<file path="src/rtl/flash_audio_streamer.sv">
// Streams PCM samples out of a word-addressed flash region, one sample per tick.
// Several samples can share a 32-bit word, and playback can run forward or in reverse.
//
// state  | meaning
// -------+-------------------------------------------------------------
// FETCH  | issue a read for flsh_address
// REQ    | read held until the flash accepts it (waitrequest low)
// WAITV  | read accepted, waiting for readdatavalid
// READY  | word buffered, samples served on ticks
// DRAIN  | a read was accepted before restart; discard its data
// STOP   | one-shot playback finished, done high
module flash_audio_streamer #(
    parameter int                 ADDR_W     = 23,
    parameter logic [ADDR_W-1:0]  START_ADDR = '0,
    parameter logic [ADDR_W-1:0]  END_ADDR   = ADDR_W'(23'h7FFFF),
    parameter int                 SAMPLE_W   = 16
) (
    input  logic                clk,
    input  logic                rst,
    input  logic                sample_tick,
    input  logic                pause,
    input  logic                reverse,
    input  logic                loop,
    input  logic                restart,
    output logic [ADDR_W-1:0]   flsh_address,
    output logic                flsh_read,
    input  logic                flsh_waitrequest,
    input  logic [31:0]         flsh_readdata,
    input  logic                flsh_readdatavalid,
    output logic [3:0]          flsh_byteenable,
    output logic [SAMPLE_W-1:0] audio_data,
    output logic                audio_valid,
    output logic                done,
    output logic [15:0]         underrun_count
);

    localparam int SPW   = 32 / SAMPLE_W;
    localparam int IDX_W = (SPW > 1) ? $clog2(SPW) : 1;
    localparam logic [IDX_W-1:0] LAST_IDX = IDX_W'(SPW - 1);

    typedef enum logic [2:0] {
        S_FETCH, S_REQ, S_WAITV, S_READY, S_DRAIN, S_STOP
    } state_t;

    state_t              state;
    logic [31:0]         word_buf;
    logic [IDX_W-1:0]    idx;
    logic                dir;
    logic                tick_ok;
    logic                at_wrap;
    logic                last_slot;
    logic [ADDR_W-1:0]   next_addr;
    logic [SAMPLE_W-1:0] slot;

    assign flsh_byteenable = 4'hF;
    assign tick_ok         = sample_tick && !pause;
    assign slot            = word_buf[int'(idx)*SAMPLE_W +: SAMPLE_W];
    // dir is latched per word so a direction change only affects the next word
    assign last_slot       = dir ? (idx == '0) : (idx == LAST_IDX);

    always_comb begin
        at_wrap   = reverse ? (flsh_address == START_ADDR) : (flsh_address == END_ADDR);
        next_addr = flsh_address;
        if (reverse)
            next_addr = at_wrap ? END_ADDR : flsh_address - ADDR_W'(1);
        else
            next_addr = at_wrap ? START_ADDR : flsh_address + ADDR_W'(1);
    end

    always_ff @(posedge clk) begin
        if (rst) begin
            state          <= S_FETCH;
            flsh_address   <= START_ADDR;
            flsh_read      <= 1'b0;
            word_buf       <= '0;
            idx            <= '0;
            dir            <= 1'b0;
            audio_data     <= '0;
            audio_valid    <= 1'b0;
            done           <= 1'b0;
            underrun_count <= '0;
        end else begin
            audio_valid <= 1'b0;
            if (restart) begin
                flsh_address <= reverse ? END_ADDR : START_ADDR;
                flsh_read    <= 1'b0;
                done         <= 1'b0;
                // an accepted read still owes us a readdatavalid unless it lands now
                if ((state == S_WAITV && !flsh_readdatavalid) ||
                    (state == S_DRAIN && !flsh_readdatavalid) ||
                    (state == S_REQ   && !flsh_waitrequest))
                    state <= S_DRAIN;
                else
                    state <= S_FETCH;
            end else begin
                if (tick_ok && state != S_READY && state != S_STOP &&
                    underrun_count != 16'hFFFF)
                    underrun_count <= underrun_count + 16'd1;
                case (state)
                    S_FETCH: begin
                        flsh_read <= 1'b1;
                        state     <= S_REQ;
                    end
                    S_REQ: begin
                        if (!flsh_waitrequest) begin
                            flsh_read <= 1'b0;
                            state     <= S_WAITV;
                        end
                    end
                    S_WAITV: begin
                        if (flsh_readdatavalid) begin
                            word_buf <= flsh_readdata;
                            dir      <= reverse;
                            idx      <= reverse ? LAST_IDX : '0;
                            state    <= S_READY;
                        end
                    end
                    S_READY: begin
                        if (tick_ok) begin
                            audio_data  <= slot;
                            audio_valid <= 1'b1;
                            if (!last_slot) begin
                                idx <= dir ? idx - IDX_W'(1) : idx + IDX_W'(1);
                            end else if (at_wrap && !loop) begin
                                done  <= 1'b1;
                                state <= S_STOP;
                            end else begin
                                flsh_address <= next_addr;
                                state        <= S_FETCH;
                            end
                        end
                    end
                    S_DRAIN: begin
                        if (flsh_readdatavalid)
                            state <= S_FETCH;
                    end
                    S_STOP: ;
                    default: state <= S_FETCH;
                endcase
            end
        end
    end

endmodule

</file>
<file path="config.mk">
export PLATFORM = ihp-sg13g2
export DESIGN_NAME = flash_audio_streamer
export DESIGN_NICKNAME = d
export VERILOG_FILES = /design/src/rtl/flash_audio_streamer.sv
export SDC_FILE = /design/constraint.sdc
export NUM_CORES = 1
export LEC_CHECK = 0
export BUFFER_PORTS_ARGS = -buffer_cell sg13g2_buf_2
export CAP_MARGIN = 20
export CORE_UTILIZATION = 34
export DETAILED_ROUTE_END_ITERATION = 10
export HOLD_SLACK_MARGIN = 0.12
export PLACE_DENSITY = 0.54
export SLEW_MARGIN = 40
export SYNTH_ARGS = -nofsm -noshare
export SYNTH_HDL_FRONTEND = slang
export SYNTH_SLANG_ARGS = --single-unit
</file>
<file path="constraint.sdc">
create_clock -name clk -period 1.86 [get_ports clk]
set_clock_uncertainty 0.2 [all_clocks]
set_input_delay 0 -clock clk [delete_from_list [all_inputs] [get_ports clk]]
set_output_delay 0 -clock clk [all_outputs]
set_load 0.005 [all_outputs]
</file>
==> results of run 1 <==
cells by family (layout without fill, tap and decap cells):
logic type,count (synthesis),after routing,share of synthesized area (%)
mux,3,3,0.5225
buf+inv,83,371,8.290
other cells,1,99,0.06966
xor+xnor,21,21,2.926
compound gates,169,169,15.69
simple gates,341,341,27.83
flops,95,95,44.67
worst max-delay path, stage by stage, from the launching register on:
cell and delay [ns]:
dfrbpq_1 0.27, nand3_1 0.22, nor4_2 0.17, a22oi_1 0.12, o21ai_1 0.14, buf_2 0.13, buf_1 0.16, a22oi_1 0.14
a21o_1 0.13
per-layer routing:
layer / part of all wire, % / vias up / track usage (%) / routed length (µm)
Metal1: - / 3180 / - / -
Metal2: 50 / 2806 / 19.71 / 13870
Metal3: 46 / 153 / 13.74 / 12770
Metal4: 3.5 / 0 / 0.2400 / 972
Metal5: 0 / - / 0 / 0
how the worst max path moves through the flow:
stage	cells past startpoint	startpoint	slack (ns)	to
2_1_floorplan	9	flsh_address[7]	0.19	flsh_address[12]
3_3_place_gp	8	flsh_address[11]	0.12	flsh_address[16]
3_5_place_dp	8	flsh_address[15]	0.1	flsh_address[8]
4_1_cts	11	pause	0.01	flsh_address[8]
5_1_grt	8	flsh_address[11]	-0.05	flsh_address[16]
6_report	8	flsh_address[11]	0.06	flsh_address[16]
synthesized netlist by cell type, types with 10 or more instances:
library cell  number  share of area, %
nand2b_1          10              0.87
dfrbpq_1          95                45
nor2_1            79               5.5
nand2_1          124               8.6
nor2b_1           22               1.9
inv_1             14              0.73
buf_4             12               1.7
xor2_1            12               1.7
nand3_1           24               2.1
o21ai_1           59               5.1
buf_1             39               2.7
nor3_1            19               1.7
a221oi_1          13               1.8
and2_1            10              0.87
a21oi_1           84               7.3
nand4_1           13               1.4
layout make-up:
| cell class | count | area share, % |
|---|---|---|
| Clock buffer | 17 | 4.963 |
| Timing Repair Buffer | 339 | 26.15 |
| Sequential cell | 95 | 30.83 |
| Tie cell | 99 | 4.758 |
| Multi-Input combinational cell | 534 | 32.76 |
| Inverter | 14 | 0.5047 |
| Clock inverter | 1 | 0.03605 |
state kept, by name, indices dropped and copies added, names as in the netlist:
signal          count
audio_data         16
audio_valid         1
dir                 1
done                1
flsh_address       23
flsh_read           1
idx                 1
state               3
underrun_count     16
word_buf           32
layout by cell type (no fill, tap or decap), types with 15 or more instances in the layout:
cell             n
tiehi           99
nor2b_1         21
nor3_1          18
buf_2          106
inv_1           15
nand3_1         24
buf_1           90
dlygate4sd3_1  137
o21ai_1         59
a21oi_1         83
buf_16          16
dfrbpq_1        94
nand2_1        124
nor2_1          77
per-stage QoR:
step	hold slack [ns]	std cells	util, %	power, mW
after floorplan	-0.09424	811	-	3.098
after global placement	-0.02408	939	40.30	3.200
after detailed placement	-0.02436	939	40.30	3.196
after CTS	0.1224	1095	50.42	5.232
after global routing	0.1400	1099	50.81	5.376
final	0.1142	1099	50.81	5.218
timing repair:
action                                  4_1_cts  5_1_grt
endpoints found under the setup margin        0       50
endpoints found under the hold margin        82        0
resized for setup                             0       21
hold buffers                                138        0
setup buffers                                 0        5
report_power, final:
part           internal (mW)  switching, mW
Combinational          0.216          0.234
Clock                   1.29          0.639
Sequential              2.81         0.0290
Total                   4.32          0.902
==> results.toml, run 1 <==
[floorplanning]
die_x_um = 210.1
nWellTaps = 0
rows = 45
io_pins = 103
core_area_um2 = 29720
start_util_pct = 35.05
die_area_um2 = 44120
dieHeight_um = 210.1

[placement]
pre_cts_ws_ns = 0.09612
hpwlAfterDp_mm = 19.54
gp_congestion = 0.5180
io_buffer_count = 98
placed_area_um2 = 11980

[final_layout]
fin_nets = 1141
fin_area_um2 = 15100
layout-area-overhead-vs-synth_pct = 44.93
multi_input_area_um2 = 4946
register_area_um2 = 4656
drive_gt1_share_pct = 13.19
fill_cells = 1747
diodes = 0

[sta]
period_share_pct = 96.99
tns_ns = 0
slew_headroom_pct = 80.06
period_needed_ns = 1.804
rsz0062_at_grt = "yes"
fin_ws_ns = 0.05606
drv_slew = 0
drv_fanout = 1
tightest_slew_ns = 0.5000
fmax_mhz = 554.3
setup_violations = 0
hold_viol = 0

[power_and_ir_drop]
p_per_area_nw_per_um2 = 345.6
p_leak_nw = 1006
ir_worst_vdd_mv = 7.245

[logic_synthesis]
synth.distinct_cells = 35
synth_warnings = 1
syn_area_per_cell_um2 = 14.61
ys_ff_latch = 95
ys_seq_area_share_pct = 44.67
syn_area_um2 = 10420
synthCells = 713
synth-main-ff-cell = "dfrbpq_1"

[global_route]
antenna_found_initial = 0
grt_pass1_wl_mm = 42.23
grt_util_all_layers_pct = 8.263
overflow = 0
grt_pass1_vias = 6308
grt_max_degree = 17

[setup_path]
path_max_fanout = 5
end_kind = "flop"
critPathKind = "reg -> reg"
cp.arrival_ns = 1.78
r2r_slack_ns = 0.06
r2r_start = "flsh_address[11]"
worst_r2r_path_depth = 8
startpoint_type = "flop"
rr_endpoint = "flsh_address[16]"
cp_data_required_time_ns = 1.83

[min_path]
hp-start = "flsh_read"
hold_end = "flsh_read"
min_path_type = "reg -> reg"
hold_depth = 2

[routing]
drc = 0
drt_first_pass_iters = 5
vias_per_cell = 5.586
antenna_left = 0
routedWlPerCell_um = 25.12
routed_wl_mm = 27.61
vias = 6139
drt_iter0_drc = 313

[clocking]
cts_tree = "done"
htreeDepth = 4
cts-root-buf = "buf_8"
cts_made_buffers = 17
cts.path.max_buffers = 2
clk_pin_slew_ns = 0.03
clock-sinks = 95
clk_latency_ns = 0.31

[run]
max_cap_violations = 0

[status]
violations = "max-fanout violations"
status = "finished with violations"
(Power assumes the default switching activity.)
==> run 2: changes to the inputs <==
Settings changed: BUFFER_PORTS_ARGS -buffer_cell sg13g2_buf_2 to default, CORE_ASPECT_RATIO from default to 1.2, DONT_BUFFER_PORTS from default to 1, PLACE_DENSITY 0.54 to 0.5.
Clock period 1.86 ns to 1.7 ns, I/O delays scaled along.
==> run 2 against run 1 <==
Effect of this change: global-route usage down 0.56 points; critical path depth unchanged; sequential power up 9.5%; die area up 0.11%; cell count down 10%; worst hold slack worse by 0.47 ns; non-clock buffer count down 115; fmax up 4.3%; power up 8.3%; the run ends with negative hold slack, max-fanout violations, negative setup slack unresolved; count of clock-buffer cells in the layout unchanged; first-iteration DRC count up 21%; final area down 8.2%.
==> results.toml, run 2 (synthesized netlist as in run 1, its figures left out) <==
[final_layout]
register_area_um2 = 4674
largest-register = "word_buf"
finalNonFillerCells = 984
fin_nets = 1026
diodes = 0
multi_input_area_um2 = 5020
fill_cells = 1866
layout-area-overhead-vs-synth_pct = 33.09
layout_common_cells = "124 x nand2_1, 106 x buf_1, 99 x tiehi, 87 x dlygate4sd3_1, 84 x dfrbpq_1"
final_common_cell = "nand2_1"
drive_gt1_share_pct = 8.841
top_regs = "word_buf: 32 flops, flsh_address: 23 flops"
largest_reg_flops = 32

[clocking]
cts_made_buffers = 17
clock-sinks = 95
clk_latency_ns = 0.30
htreeDepth = 4
cts_tree = "done"
clk_pin_slew_ns = 0.03
cts.path.max_buffers = 2
cts-root-buf = "buf_8"

[routing]
routed_wl_mm = 26.38
vias = 5798
drt_iter0_drc = 380
vias_per_cell = 5.892
routedWlPerCell_um = 26.80
drc = 0
drt_first_pass_iters = 5
antenna_left = 0

[sta]
hold_ws_ns = -0.3587
period_needed_ns = 1.730
fmax_mhz = 578.1
drv_slew = 0
tns_ns = -0.02978
fin_ws_ns = -0.02978
rsz0062_at_grt = "yes"
period_share_pct = 101.8
slew_headroom_pct = 87.90
setup_violations = 1
drv_fanout = 2
hold_viol = 31
tightest_slew_ns = 0.3035

[setup_path]
startpoint_type = "flop"
critPathTopFamily = "simple AND/OR/NAND/NOR gates"
cp.arrival_ns = 1.70
cp_data_required_time_ns = 1.67
max_stage_delay_ns = 0.24
end_kind = "flop"
cp_num_buf_inv = 1
path_cells = "buf_1 -> and4_1 -> nand2_1 -> nor4_1 -> a21oi_1 -> a21o_1 -> nor4_1 -> a21o_1"
cp_slowest_cell = "dfrbpq_1"
path_max_fanout = 5
critPathKind = "reg -> reg"

[min_path]
min_path_type = "in -> reg"

[global_route]
overflow = 0
grt_pass1_wl_mm = 39.19
antenna_found_initial = 0
grt_max_degree = 78
grt_pass1_vias = 5702
grt_util_all_layers_pct = 7.698

[placement]
pre_cts_ws_ns = -0.04775
gp_congestion = 0.5381
io_buffer_count = 0
hpwlAfterDp_mm = 19.37
dpl.cell_count = 865

[floorplanning]
rows = 50
io_pins = 103
nWellTaps = 0
dieHeight_um = 226.8
core_area_um2 = 30120
die_x_um = 194.8
die_area_um2 = 44170
start_util_pct = 34.59

[power_and_ir_drop]
p_per_area_nw_per_um2 = 407.7
total_power_mw = 5.653
p_leak_nw = 1087
ir_worst_vdd_mv = 5.055

[run]
max_cap_violations = 0

[status]
violations = "negative hold slack, max-fanout violations, negative setup slack"
status = "finished with violations"
[run 2: worst paths after layout]
kind                                         end  depth (start not counted)  slack, ns       startpoint
worst max register to register  flsh_address[12]                          8      -0.03  flsh_address[3]
worst min-delay path                         dir                          2      -0.36          reverse
worst min register to register      word_buf[29]                          2       0.10     word_buf[29]
worst max-delay path            flsh_address[12]                          8      -0.03  flsh_address[3]
[run 2: repair_timing]
item / in CTS / in global routing
endpoints found under the setup margin: 12 / 48
resized for setup: 7 / 44
hold buffers: 69 / 19
pin swaps: 6 / 21
endpoints found under the hold margin: 95 / 90
setup buffers: 3 / 12
cloned: 0 / 0
[run 2: final cells by class]
class / instances / share of cell area [%]
multi-input cells: 534 / 36.21
flip-flops and latches: 95 / 33.71
repair buffers: 224 / 18.91
clock buffers: 17 / 5.404
tie cells: 99 / 5.182
inverters: 14 / 0.5496
clock inverters: 1 / 0.03926
[run 2: report_power, final]
| part | switching [mW] | internal [mW] | total (mW) |
|---|---|---|---|
| sequential | 0.0259 | 3.08 | 3.11 |
| combinational | 0.253 | 0.205 | 0.458 |
| clock | 0.679 | 1.41 | 2.09 |
| total | 0.958 | 4.69 | 5.65 |
[run 2: per-stage QoR]
stage | util, % | area (µm²)
6_report | 46.04 | 13870
5_1_grt | 46.04 | 13870
4_1_cts | 43.95 | 13240
3_5_place_dp | 37.55 | 11310
3_3_place_gp | 37.53 | 11300
2_1_floorplan | - | 11130
[run 2: routing by layer]
layer	track usage (%)	wire, µm
Metal5	0	0
Metal4	0.4956	1479
Metal3	11.28	10560
Metal2	20.13	14340
==> run 3: changes to the inputs <==
Settings changed: HOLD_SLACK_MARGIN 0.12 to 0.02.
==> run 3 against run 2 <==
Effect of this change: core utilization is essentially flat; non-clock buffer count increased by 1; combinational power about the same; critical endpoint unchanged; the run still ends with negative hold slack, max-fanout violations, negative setup slack unresolved; register-to-register slack got worse by 0.03 ns.
==> results.toml, run 3 (synthesized netlist as in run 1, its figures left out) <==
[min_path]
min_path_type = "in -> reg"

[setup_path]
startpoint = "flsh_address[3]"
cp.arrival_ns = 1.74
cp_data_required_time_ns = 1.68
max_stage_delay_ns = 0.24
cp_num_buf_inv = 1
r2r_slack_ns = -0.06
critPathTopFamily = "simple AND/OR/NAND/NOR gates"
r2r_start = "flsh_address[3]"
path_max_fanout = 5
rr_endpoint = "flsh_address[12]"
path_cells = "buf_1 -> and4_1 -> nand2_1 -> nor4_1 -> a21oi_1 -> a21o_1 -> nor4_1 -> a21o_1"
end_kind = "flop"
worst_r2r_path_depth = 8
startpoint_type = "flop"
cp_slowest_cell = "dfrbpq_1"
critical_path.endpoint = "flsh_address[12]"
cp.depth = 8
critPathKind = "reg -> reg"

[final_layout]
layout_common_cells = "124 x nand2_1, 106 x buf_1, 99 x tiehi, 84 x dfrbpq_1, 84 x dlygate4sd3_1"
largest_reg_flops = 32
fin_util_pct = 46.08
top_regs = "word_buf: 32 flops, flsh_address: 23 flops"
final_common_cell = "nand2_1"
finalNonFillerCells = 985
largest-register = "word_buf"
fin_nets = 1027
drive_gt1_share_pct = 9.340
fill_cells = 1870
diodes = 0
layout-area-overhead-vs-synth_pct = 33.21
fin_area_um2 = 13880

[routing]
antenna_left = 0
routedWlPerCell_um = 26.87
routed_wl_mm = 26.47
metal3WireLength_mm = 10.70
vias = 5838
drc = 0
drt-metal2-wl_mm = 14.30
route.metal4.wl_mm = 1.462
vias_per_cell = 5.927
highest_layer = "Metal5"
drt_first_pass_iters = 4
drt_iter0_drc = 391

[clocking]
cts.path.max_buffers = 2
htreeDepth = 4
clk_latency_ns = 0.30
cts-root-buf = "buf_8"
cts_tree = "done"
cts_made_buffers = 17
clock-sinks = 95
clk_pin_slew_ns = 0.03

[placement]
io_buffer_count = 0
dpl.cell_count = 865
placed_area_um2 = 11310
hpwlAfterDp_mm = 19.37
gp_congestion = 0.5381

[power_and_ir_drop]
comb_power_share_pct = 8.1
total_power_mw = 5.652
ir_worst_vdd_mv = 5.058
pwr-share-clk_pct = 36.9
swShare_pct = 16.94
internal-power_mw = 4.693
p_switching_mw = 0.9573
p_leak_nw = 1085
p_seq_share_pct = 55.0
p_per_area_nw_per_um2 = 407.2

[floorplanning]
start_util_pct = 34.59
nWellTaps = 0
die_area_um2 = 44170
dieHeight_um = 226.8
rows = 50
die_x_um = 194.8
io_pins = 103
core_area_um2 = 30120

[sta]
fmax_mhz = 567.8
fin_ws_ns = -0.06117
rsz0062_at_grt = "yes"
hold_ws_ns = -0.3523
drv_slew = 0
drv_fanout = 2
slew_headroom_pct = 87.97
period_needed_ns = 1.761
setup_violations = 2
period_share_pct = 103.6
tightest_slew_ns = 0.3018
hold_viol = 36

[status]
status = "finished with violations"
violations = "negative hold slack, max-fanout violations, negative setup slack"

[global_route]
grt_pass1_wl_mm = 39.36
grt_max_degree = 78
grt_pass1_vias = 5727
antenna_found_initial = 0
overflow = 0
grt_util_all_layers_pct = 7.749

[run]
max_cap_violations = 0
run 3: worst register-to-register path: stages (launching register included):
cell,delay [ns]
dfrbpq_1,0.24
buf_1,0.14
and4_1,0.21
nand2_1,0.16
nor4_1,0.22
a21oi_1,0.12
a21o_1,0.12
nor4_1,0.12
a21o_1,0.11
run 3: how the worst min path moves through the flow:
stage                      startpoint      endpoint  slack, ns  cells after the start
CTS                               rst           dir      -0.41                      1
detailed placement   flsh_readdata[8]   word_buf[8]      -0.09                      2
global route                  restart      state[2]      -0.31                      2
finish                        restart      state[2]      -0.35                      2
floorplan            flsh_readdata[0]   word_buf[0]      -0.09                      2
global placement    flsh_readdata[24]  word_buf[24]      -0.09                      2
run 3: area by class of cell:
class	instances	area, µm²	area share, %
Clock buffer	17	749.3	5.399
Clock inverter	1	5.443	0.03922
Inverter	14	76.20	0.5491
Multi-Input combinational cell	534	5030	36.24
Sequential cell	95	4674	33.68
Tie cell	99	718.5	5.177
Timing Repair Buffer	225	2625	18.92
run 3: stage by stage:
| stage | TNS (ns) | setup slack (ns) |
|---|---|---|
| detailed placement | -0.1152 | -0.04775 |
| global placement | -0.1585 | -0.04745 |
| CTS | 0 | 0.0004977 |
| global route | -0.7400 | -0.1057 |
| finish | -0.06167 | -0.06117 |
| floorplan | 0 | 0.02845 |
run 3: metal layers:
metal   up-vias  GRT usage [%]
Metal4        2         0.5361
Metal5        -              0
Metal1     2948              -
Metal3      224          11.35
Metal2     2664          20.23
run 3: repair_timing:
item,CTS,global route
hold endpoints to repair,95,88
setup endpoints to repair,12,50
pin swaps,6,24
resized for setup,7,52
setup buffers,3,15
hold buffers,70,17
run 3: power by group through the flow:
stage,logic [mW],clock network (mW),registers [mW]
final,0.459,2.09,3.11
after global routing,0.504,2.21,3.11
after CTS,0.383,2.13,3.10
after detailed placement,0.311,0,3.13
after global placement,0.310,0,3.13
after floorplan,0.272,0,3.12
